### src/rtl/fetch_if_stage_pkg.sv
// ---------------------------------------------------------------------------
// fetch_if_stage_pkg
// Shared constants and types for the MIPS fetch stage and its IF/ID register:
//   RESET_PC_DEFAULT - default start of text segment
//   NOP_WORD         - instruction word used for bubbles
//   SEL_*            - next-PC select encoding
//   ifid_t           - IF/ID pipeline register payload
//   br_offset()      - sign-extend and word-shift a 16-bit branch immediate
// ---------------------------------------------------------------------------
package fetch_if_stage_pkg;

  localparam int unsigned XLEN = 32;

  localparam logic [XLEN-1:0] RESET_PC_DEFAULT = 32'h0000_3000;
  localparam logic [XLEN-1:0] NOP_WORD         = 32'h0000_0000;

  localparam logic [1:0] SEL_PC4 = 2'd0;
  localparam logic [1:0] SEL_BR  = 2'd1;
  localparam logic [1:0] SEL_J   = 2'd2;
  localparam logic [1:0] SEL_JR  = 2'd3;

  typedef struct packed {
    logic [XLEN-1:0] instr;
    logic [XLEN-1:0] pc;
    logic [XLEN-1:0] pc8;
    logic            valid;
  } ifid_t;

  // Byte offset of a branch: signext(imm16) << 2.
  function automatic logic [XLEN-1:0] br_offset(input logic [15:0] imm);
    return {{14{imm[15]}}, imm, 2'b00};
  endfunction

endpackage

### src/rtl/fetch_if_stage_if.sv
// ---------------------------------------------------------------------------
// fetch_if_stage_if
// Bundle of hazard/redirect inputs, IM fetch bus and IF/ID outputs.
//   master : pipeline side (hazard unit, decode, IM) driving the fetch stage
//   slave  : the fetch stage itself
// Signals:
//   StallF, BranchD, JumpD, JumpRegD, JrTargetD - stall and redirect controls
//   InstrF / PCF                                - instruction memory port
//   InstrD, PCD, PC8D, ValidD                   - IF/ID contents
//   AddrErrF                                    - fetch address error (comb)
// ---------------------------------------------------------------------------
interface fetch_if_stage_if;

  logic        StallF;
  logic        BranchD;
  logic        JumpD;
  logic        JumpRegD;
  logic [31:0] JrTargetD;
  logic [31:0] InstrF;
  logic [31:0] PCF;
  logic [31:0] InstrD;
  logic [31:0] PCD;
  logic [31:0] PC8D;
  logic        ValidD;
  logic        AddrErrF;

  modport master (
    output StallF, BranchD, JumpD, JumpRegD, JrTargetD, InstrF,
    input  PCF, InstrD, PCD, PC8D, ValidD, AddrErrF
  );

  modport slave (
    input  StallF, BranchD, JumpD, JumpRegD, JrTargetD, InstrF,
    output PCF, InstrD, PCD, PC8D, ValidD, AddrErrF
  );

endinterface

### src/rtl/fetch_if_stage_if_id_reg.sv
// ---------------------------------------------------------------------------
// fetch_if_stage_if_id_reg
// IF/ID pipeline register with stall, flush and async active-high reset.
// Ports:
//   clk, reset     - clock, async active-high reset
//   i_stall        - hold all contents (wins over flush)
//   i_flush        - load a bubble (nop, PC 0, invalid)
//   i_addr_err     - fetch address bad: latch nop and mark invalid
//   i_instr, i_pc  - fetched word and its address
//   o_instr, o_pc, o_pc8, o_valid - registered IF/ID contents
// ---------------------------------------------------------------------------
module fetch_if_stage_if_id_reg
  import fetch_if_stage_pkg::*;
(
  input  logic            clk,
  input  logic            reset,
  input  logic            i_stall,
  input  logic            i_flush,
  input  logic            i_addr_err,
  input  logic [XLEN-1:0] i_instr,
  input  logic [XLEN-1:0] i_pc,
  output logic [XLEN-1:0] o_instr,
  output logic [XLEN-1:0] o_pc,
  output logic [XLEN-1:0] o_pc8,
  output logic            o_valid
);

  ifid_t r_ifid;

  // Link value is registered alongside PCD so it stays a clean flop output.
  always_ff @(posedge clk or posedge reset) begin
    if (reset) begin
      r_ifid.instr <= NOP_WORD;
      r_ifid.pc    <= '0;
      r_ifid.pc8   <= 32'd8;
      r_ifid.valid <= 1'b0;
    end else if (!i_stall) begin
      if (i_flush) begin
        r_ifid.instr <= NOP_WORD;
        r_ifid.pc    <= '0;
        r_ifid.pc8   <= 32'd8;
        r_ifid.valid <= 1'b0;
      end else begin
        r_ifid.instr <= i_addr_err ? NOP_WORD : i_instr;
        r_ifid.pc    <= i_pc;
        r_ifid.pc8   <= i_pc + 32'd8;
        r_ifid.valid <= !i_addr_err;
      end
    end
  end

  assign o_instr = r_ifid.instr;
  assign o_pc    = r_ifid.pc;
  assign o_pc8   = r_ifid.pc8;
  assign o_valid = r_ifid.valid;

endmodule

### src/rtl/fetch_if_stage.sv
// ---------------------------------------------------------------------------
// fetch_if_stage
// Instruction-fetch stage of the 5-stage MIPS core: PC register, next-PC
// selection from decode-stage redirects, fetch address check, IF/ID register.
// Ports:
//   clk    - system clock, rising edge
//   reset  - asynchronous active-high reset
//   bus    - fetch_if_stage_if.slave (stall/redirect in, IM port, IF/ID out)
// Parameters:
//   RESET_PC - PC after reset, base of instruction memory
//   IM_WORDS - instruction memory depth in words
// Configuration:
//   FETCH_DELAY_SLOT_EN - defined: branch delay slot is kept (no flush);
//                         undefined: IF/ID is flushed on any redirect.
// ---------------------------------------------------------------------------
module fetch_if_stage
  import fetch_if_stage_pkg::*;
#(
  parameter logic [31:0] RESET_PC = RESET_PC_DEFAULT,
  parameter int unsigned IM_WORDS = 1024
) (
  input  logic             clk,
  input  logic             reset,
  fetch_if_stage_if.slave  bus
);

  localparam logic [XLEN-1:0] PC_LAST = RESET_PC + 32'(IM_WORDS * 4) - 32'd4;

  logic [XLEN-1:0] r_pcf;
  logic [XLEN-1:0] w_pc4;
  logic [XLEN-1:0] w_pcd4;
  logic [XLEN-1:0] w_br_tgt;
  logic [XLEN-1:0] w_j_tgt;
  logic [XLEN-1:0] w_next_pc;
  logic [1:0]      w_sel;
  logic            w_addr_err;
  logic            w_flush;
  logic [XLEN-1:0] w_instrd;
  logic [XLEN-1:0] w_pcd;
  logic [XLEN-1:0] w_pc8d;
  logic            w_validd;

  // Redirect targets come from the instruction currently held in IF/ID.
  assign w_pc4    = r_pcf + 32'd4;
  assign w_pcd4   = w_pcd + 32'd4;
  assign w_br_tgt = w_pcd4 + br_offset(w_instrd[15:0]);
  assign w_j_tgt  = {w_pcd4[31:28], w_instrd[25:0], 2'b00};

  // Redirect priority: jr/jalr, then j/jal, then taken branch.
  always_comb begin
    w_sel = SEL_PC4;
    if (bus.JumpRegD) begin
      w_sel = SEL_JR;
    end else if (bus.JumpD) begin
      w_sel = SEL_J;
    end else if (bus.BranchD) begin
      w_sel = SEL_BR;
    end
  end

  always_comb begin
    w_next_pc = w_pc4;
    case (w_sel)
      SEL_JR:  w_next_pc = bus.JrTargetD;
      SEL_J:   w_next_pc = w_j_tgt;
      SEL_BR:  w_next_pc = w_br_tgt;
      default: w_next_pc = w_pc4;
    endcase
  end

  // PC register; a stall also discards any redirect presented that cycle.
  always_ff @(posedge clk or posedge reset) begin
    if (reset) begin
      r_pcf <= RESET_PC;
    end else if (!bus.StallF) begin
      r_pcf <= w_next_pc;
    end
  end

  // Misaligned or outside the instruction memory window.
  assign w_addr_err = (r_pcf[1:0] != 2'b00) || (r_pcf < RESET_PC) || (r_pcf > PC_LAST);

`ifdef FETCH_DELAY_SLOT_EN
  assign w_flush = 1'b0;
`else
  assign w_flush = bus.BranchD | bus.JumpD | bus.JumpRegD;
`endif

  fetch_if_stage_if_id_reg u_if_id_reg (
    .clk        (clk),
    .reset      (reset),
    .i_stall    (bus.StallF),
    .i_flush    (w_flush),
    .i_addr_err (w_addr_err),
    .i_instr    (bus.InstrF),
    .i_pc       (r_pcf),
    .o_instr    (w_instrd),
    .o_pc       (w_pcd),
    .o_pc8      (w_pc8d),
    .o_valid    (w_validd)
  );

  assign bus.PCF      = r_pcf;
  assign bus.InstrD   = w_instrd;
  assign bus.PCD      = w_pcd;
  assign bus.PC8D     = w_pc8d;
  assign bus.ValidD   = w_validd;
  assign bus.AddrErrF = w_addr_err;

endmodule

### src/flat_wrapper.sv
// flat-port wrapper written by rule: the top's interface ports become plain ports
module fetch_if_stage_flat import fetch_if_stage_pkg::*;
#(
  parameter logic [31:0] RESET_PC = RESET_PC_DEFAULT,
  parameter int unsigned IM_WORDS = 1024
)
  (clk, reset, bus_StallF, bus_BranchD, bus_JumpD, bus_JumpRegD, bus_JrTargetD, bus_InstrF, bus_PCF, bus_InstrD, bus_PCD, bus_PC8D, bus_ValidD, bus_AddrErrF);
  fetch_if_stage_if bus_i ();
  input  logic clk;
  input  logic reset;
  input wire logic [$bits(bus_i.StallF)-1:0] bus_StallF;
  input wire logic [$bits(bus_i.BranchD)-1:0] bus_BranchD;
  input wire logic [$bits(bus_i.JumpD)-1:0] bus_JumpD;
  input wire logic [$bits(bus_i.JumpRegD)-1:0] bus_JumpRegD;
  input wire logic [$bits(bus_i.JrTargetD)-1:0] bus_JrTargetD;
  input wire logic [$bits(bus_i.InstrF)-1:0] bus_InstrF;
  output wire logic [$bits(bus_i.PCF)-1:0] bus_PCF;
  output wire logic [$bits(bus_i.InstrD)-1:0] bus_InstrD;
  output wire logic [$bits(bus_i.PCD)-1:0] bus_PCD;
  output wire logic [$bits(bus_i.PC8D)-1:0] bus_PC8D;
  output wire logic [$bits(bus_i.ValidD)-1:0] bus_ValidD;
  output wire logic [$bits(bus_i.AddrErrF)-1:0] bus_AddrErrF;
  assign bus_i.StallF = bus_StallF;
  assign bus_i.BranchD = bus_BranchD;
  assign bus_i.JumpD = bus_JumpD;
  assign bus_i.JumpRegD = bus_JumpRegD;
  assign bus_i.JrTargetD = bus_JrTargetD;
  assign bus_i.InstrF = bus_InstrF;
  assign bus_PCF = bus_i.PCF;
  assign bus_InstrD = bus_i.InstrD;
  assign bus_PCD = bus_i.PCD;
  assign bus_PC8D = bus_i.PC8D;
  assign bus_ValidD = bus_i.ValidD;
  assign bus_AddrErrF = bus_i.AddrErrF;
  fetch_if_stage #(.RESET_PC(RESET_PC), .IM_WORDS(IM_WORDS)) u_core (.clk(clk), .reset(reset), .bus(bus_i));
endmodule
### config.mk
export PLATFORM = ihp-sg13g2
export DESIGN_NAME = fetch_if_stage_flat
export DESIGN_NICKNAME = d
export VERILOG_FILES = /design/src/rtl/fetch_if_stage_pkg.sv /design/src/rtl/fetch_if_stage_if.sv /design/src/rtl/fetch_if_stage_if_id_reg.sv /design/src/rtl/fetch_if_stage.sv /design/src/flat_wrapper.sv
export SDC_FILE = /design/constraint.sdc
export NUM_CORES = 1
export LEC_CHECK = 0
export ABC_CLOCK_PERIOD_IN_PS = 3380
export BUFFER_PORTS_ARGS = -buffer_cell sg13g2_buf_2
export CORE_AREA = 18 18 190 193
export DETAILED_ROUTE_END_ITERATION = 10
export DIE_AREA = 0 0 208 211
export GPL_TIMING_DRIVEN = 0
export HOLD_SLACK_MARGIN = 0.05
export PLACE_DENSITY = 0.89
export RECOVER_POWER = 100
export SLEW_MARGIN = 20
export SYNTH_ARGS = -nofsm -noshare
export SYNTH_HDL_FRONTEND = slang
export SYNTH_SLANG_ARGS = --single-unit
export TNS_END_PERCENT = 30
### constraint.sdc
create_clock -name clk -period 3.38 [get_ports clk]
set_input_delay 0.676 -clock clk [delete_from_list [all_inputs] [get_ports clk]]
set_output_delay 0.676 -clock clk [all_outputs]
set_load 0.01 [all_outputs]
==> results of run 1 <==
layout make-up:
cell class	count	area [um2]
clock inverters	2	10.89
flip-flops and latches	126	6173
fillers	1513	9215
inverters	81	440.9
multi-input cells	900	9021
plain buffers	143	1170
clock buffers	49	1504
repair buffers	295	2261
per-layer routing:
layer,up-vias,wire length (um)
Metal1,5091,-
Metal2,5079,21910
Metal3,902,23200
Metal4,48,6988
Metal5,-,306
worst reg2reg max path: stages, from the launching register on:
cell      delay (ps)
dfrbpq_1         210
buf_1            180
and3_1           160
buf_4            120
buf_4            110
buf_1            160
nand2_1          140
a221oi_1         210
nand2b_1         160
nor4_2           310
o21ai_1          150
o21ai_1          120
o21ai_1           60
buf_1            140
a22oi_1          100
buf_2            140
a221oi_1         100
a21oi_1          160
xor2_1           150
a21o_1           130
logic make-up (layout without fill, tap and decap cells):
kind of cell / count (synthesis) / in the layout / synth area share (%)
mux: 13 / 13 / 1.400
simple gates: 457 / 457 / 23.76
xor+xnor: 101 / 101 / 8.703
flops: 126 / 126 / 36.64
compound gates: 329 / 329 / 19.74
buf+inv: 224 / 570 / 9.748
worst paths after layout:
| kind | slack [ps] | from | end |
|---|---|---|---|
| min | 290 | u_core.u_if_id_reg.o_pc8[24] | u_core.u_if_id_reg.o_pc8[24] |
| min reg2reg | 290 | u_core.u_if_id_reg.o_pc8[24] | u_core.u_if_id_reg.o_pc8[24] |
| max reg2reg | 270 | u_core.u_if_id_reg.o_pc[2] | u_core.bus.PCF[29] |
| max in group asynchronous | 1860 | reset | u_core.u_if_id_reg.o_instr[29] |
| max | 270 | u_core.u_if_id_reg.o_pc[2] | u_core.bus.PCF[29] |
| min in group asynchronous | 850 | reset | u_core.u_if_id_reg.o_pc[4] |
registers in the layout, indices dropped and copies added, names as in the netlist:
register	cells
u_core.u_if_id_reg.o_pc	32
u_core.u_if_id_reg.o_instr	32
u_core.u_if_id_reg.o_valid	1
u_core.u_if_id_reg.o_pc8	29
u_core.bus.PCF	32
report_power, final:
| group | total, mW | internal (mW) | switching (mW) |
|---|---|---|---|
| clock network | 2.00 | 1.40 | 0.597 |
| logic | 0.476 | 0.158 | 0.318 |
| registers | 2.14 | 2.11 | 0.0302 |
| total | 4.61 | 3.67 | 0.946 |
synthesized netlist by cell type, drive strengths merged, types with 18 or more instances:
master / number / share of area [%]
nor4: 18 / 1.2
nand2b: 23 / 1.2
dfrbpq: 126 / 37
a221oi: 32 / 2.8
nand3: 53 / 2.9
buf: 143 / 7.1
nor3: 37 / 2.1
xnor2: 76 / 6.5
nand2: 143 / 6.2
nand4: 24 / 1.6
o21ai: 145 / 7.8
and2: 18 / 0.97
a21oi: 75 / 4.0
a22oi: 61 / 3.9
xor2: 25 / 2.2
nor2: 72 / 3.1
nor2b: 21 / 1.1
inv: 81 / 2.6
metrics by stage:
step | power (mW) | instance area [um2] | setup WS [ps]
final | 4.614 | 20580 | 273.5
after CTS | 4.612 | 20860 | 464.4
after detailed placement | 2.627 | 19340 | 474.0
after global placement | 2.601 | 18620 | -561.0
after floorplan | 2.412 | 16850 | 340.5
after global routing | 4.718 | 20580 | 100.3
==> metrics.yaml, run 1 <==
drv_slew: 0
insertion_delay_ps: 380
syn-mean-instance-area_um2: 13.48
crit_cells: 19
worst-path-max-fanout: 8
final_cells: 1596
maxSlewHeadroom_pct: 77.47
htreeDepth: 5
cts_resized: 0
synth_cells: 1250
netlist_area_um2: 16850
start_util_pct: 56.54
critPathLaunchType: "flip-flop"
dieWidth_um: 208
status: "finished, violations left"
period_share_pct: 91.91
drt-total-wl_mm: 52.40
violations: "max-fanout violations"
clk_pin_slew_worst_paths_ps: 20
grt.overflow.total: 0
setup_tns_ps: 0
rsz0062_at_grt: "false"
cts-hold-fix-buffers: 0
max_freq_mhz: 321.9
worst_clock_skew_ps: 11.29
grt_pass1_wl_mm: 77.19
path_delay_family: "compound AO/OA/AOI/OAI gates"
layout_common_cells: "buf_1, o21ai_1, nand2_1"
setup_viol: 0
rr_worst_depth: 19
cts_tree: "built"
synth_top_flop_cell: "dfrbpq_1"
crit_chain: "buf_1 > and3_1 > buf_4 > buf_4 > buf_1 > nand2_1 > a221oi_1 > nand2b_1 > nor4_2 > o21ai_1 > o21ai_1 > o21ai_1 > buf_1 > a22oi_1 > buf_2 > a221oi_1 > a21oi_1 > xor2_1 > a21o_1"
grt_max_degree: 17
cts_buffers: 49
p_per_area_nw_per_um2: 224.2
drv_cap: 0
fin_util_pct: 69.07
num_vias: 11120
synth_cell_types: 32
hpwlAfterDp_mm: 41.37
synth-seq-cells: 126
dieArea_um2: 43890
hold_depth: 2
post-cts-setup-buffers: 0
worst_pin_slew_ps: 564.8
ir_drop_uv: 9378
min_path_type: "reg2reg"
worst_path_largest_cell_delay_ps: 300
endpoint_kind: "flip-flop"
finalHoldViolations: 0
drv_fanout: 1
portBuffers: 196
syn2layout_area_growth_pct: 22.16
clkSinkCount: 126
critPathArrivalTime_ps: 3360
row_count: 46
syn_nets: 1320
wl_per_cell_um: 32.83
ant_nets: 0
clockBufferDepth: 3
nets: 1666
grt_pass1_vias: 10484
first_iter_violations: 1207
synth_seq_area_share_pct: 36.64
fin_crit_ps: 3107
insertedDiodeCount: 0
grt_usage_pct: 15.60
antenna_found_initial: 0
path_class: "reg2reg"
holdWs_ps: 285.9
die_h_um: 211
critical_path_buf_inv_count: 6
busiest_layer: "Metal2"
gr-usage-metal3_pct: 24.62
drive_gt1_share_pct: 9.023
ys_warn_count: 1
drc_errors: 0
gr-usage-metal2_pct: 35.85
ioPinCount: 200
viasPerCell: 6.967
place.gp.congestion: 0.5601
worstPathRequired_ps: 3630
core-area_um2: 29800
dr.pass1.iters: 5
final_common_cell: "buf_1"
slowest_stage: "nor4_2"
taps: 0
place_inst: 1545
p_leak_nw: 696.5
cts_root_buffer: "buf_8"
gr-usage-metal4_pct: 3.243
(Power assumes the default switching activity.)
==> run 2: changes to the inputs <==
Settings changed: CORE_AREA 18 18 190 193 to 18 18 227 230, DIE_AREA 0 0 208 211 to 0 0 245 248, PLACE_DENSITY 0.89 to 0.65.
==> run 2 against run 1 <==
Compared with the run above:
- the run still ends with max-fanout violations unresolved
- largest power group unchanged
- fmax hardly changed
- flip-flop and latch count is the same
- highest routed layer unchanged
- critical endpoint is now u_core.bus.PCF[30]
- largest cell class unchanged
- critical path depth is 1 lower
==> metrics.yaml, run 2 (synthesis gave the netlist of run 1 again) <==
dieWidth_um: 245  # +18%
start_util_pct: 38.90  # -18 points
grt_pass1_vias: 10560  # +0.72%
worstPathRequired_ps: 3610  # -20 ps
antenna_found_initial: 0  # unchanged
drv_fanout: 1  # unchanged
wl_metal3_mm: 26.60  # +15%
cts_resized: 0  # unchanged
drv_cap: 0  # unchanged
insertedDiodeCount: 0  # unchanged
place.gp.congestion: 0.5545  # -1.0%
p_per_area_nw_per_um2: 224.9  # +0.30%
num_vias: 10670  # -4.0%
wl_per_cell_um: 34.91  # +6.3%
drive_gt1_share_pct: 8.960  # -0.063 points
ioPinCount: 200  # unchanged
ant_nets: 0  # unchanged
drc_errors: 0  # unchanged
cts_root_buffer: "buf_8"
worst_clock_skew_ps: 16.97  # +5.677 ps
setup_viol: 0  # unchanged
r2r-start: "u_core.u_if_id_reg.o_pc[6]"
nets: 1666  # unchanged
hp-start: "u_core.u_if_id_reg.o_pc8[23]"
grt.overflow.total: 0  # unchanged
rsz0062_at_grt: "false"
dr.pass1.iters: 5  # unchanged
hpwlAfterDp_mm: 45.22  # +9.3%
grt_usage_pct: 11.95  # -3.6 points
hold_depth: 2  # unchanged
period_share_pct: 91.85  # about the same
row_count: 55  # +20%
violations: "max-fanout violations"
viasPerCell: 6.685  # -4.0%
first_iter_violations: 932  # -23%
place_ws_ps: 234.2  # -239.7 ps
fin_crit_ps: 3104  # -2.043 ps
die_h_um: 248  # +18%
cts_tree: "built"
final_cells: 1596  # unchanged
drt-total-wl_mm: 55.72  # +6.3%
final_common_cell: "buf_1"
critPathArrivalTime_ps: 3340  # -20 ps
grt_max_degree: 17  # unchanged
insertion_delay_ps: 370  # about the same
endpoint_kind: "flip-flop"
min_path_type: "reg2reg"
path_class: "reg2reg"
layout_common_cells: "buf_1, o21ai_1, nand2_1"
num-fill-cells: 2722  # +80%
htreeDepth: 5  # unchanged
p_leak_nw: 1506  # +120%
routedLengthmetal2_mm: 24.16  # +10%
finalHoldViolations: 0  # unchanged
drv_slew: 0  # unchanged
ir_drop_uv: 5836  # -38%
r2r_setup_slack_ps: 280  # about the same
grt_pass1_wl_mm: 81.22  # +5.2%
rr_worst_depth: 18  # -1
wl_metal4_mm: 4.860  # -30%
fin_util_pct: 47.55  # -22 points
place_inst: 1545  # unchanged
r2r_end: "u_core.bus.PCF[30]"
dieArea_um2: 60760  # +38%
whs_endpoint: "u_core.u_if_id_reg.o_pc8[23]"
critPathLaunchType: "flip-flop"
taps: 0  # unchanged
clkSinkCount: 126  # unchanged
cts-hold-fix-buffers: 0  # unchanged
core-area_um2: 43310  # +45%
max_freq_mhz: 322.1  # about the same
status: "finished, violations left"
cp-startpoint: "u_core.u_if_id_reg.o_pc[6]"
clockBufferDepth: 3  # unchanged
syn2layout_area_growth_pct: 22.24  # about the same
portBuffers: 196  # unchanged
worst-path-max-fanout: 8  # unchanged
worst_slack_ps: 275.5  # +2.043 ps
cts_buffers: 49  # unchanged
maxSlewHeadroom_pct: 76.24  # -1.2 points
post-cts-setup-buffers: 0  # unchanged
worst_pin_slew_ps: 595.8  # +31.03 ps
clk_pin_slew_worst_paths_ps: 20  # about the same
-- run 2: worst max-delay path by stage --
stage / slack, ps / end / depth (start not counted)
final: 280 / u_core.bus.PCF[30] / 18
after global routing: 50 / u_core.bus.PCF[30] / 18
after detailed placement: 230 / u_core.u_if_id_reg.o_instr[0] / 12
after CTS: 360 / u_core.bus.PCF[30] / 18
after global placement: -810 / u_core.u_if_id_reg.o_instr[0] / 2
after floorplan: 340 / u_core.bus.PCF[0] / 1
-- run 2: cell type report --
cell class	instances	area, um2	share of cell area, %
clock inverters	2	10.89	0.05286
clock buffers	49	1504	7.304
repair buffers	295	2261	10.98
plain buffers	143	1183	5.745
flip-flops and latches	126	6173	29.97
inverters	81	440.9	2.141
multi-input cells	900	9021	43.81
-- run 2: metrics by stage --
step / area [um2] / total power [mW] / setup TNS (ps) / hold slack [ps]
6_report: 20590 / 4.631 / 0 / 283.1
5_1_grt: 20590 / 4.764 / 0 / 297.5
4_1_cts: 20860 / 4.647 / 0 / 288.5
3_5_place_dp: 19340 / 2.640 / 0 / 280.3
3_3_place_gp: 18620 / 2.624 / -90510 / 277.8
2_1_floorplan: 16850 / 2.412 / 0 / 293.5
-- run 2: critical path, cell delays in order (launching register included) --
cell and delay (ps):
dfrbpq_1 180, buf_4 90, buf_1 150, nand3_1 100
buf_1 150, nor3_2 150, buf_1 130, buf_1 200
a21oi_1 90, a221oi_1 150, nand4_1 150, a221oi_1 150
nand3b_1 160, nand3_1 220, a221oi_1 310, mux2_1 240
xor2_1 110, a221oi_1 170, a21oi_1 60
-- run 2: power by group --
part           switching (mW)  internal, mW
combinational           0.319         0.159
clock                   0.610          1.40
sequential             0.0317          2.11
-- run 2: routing by layer --
layer   part of all wire (%)  GRT usage [%]
Metal5                  0.17              0
Metal2                    43          27.14
Metal3                    48          20.16
Metal4                   8.7          1.411
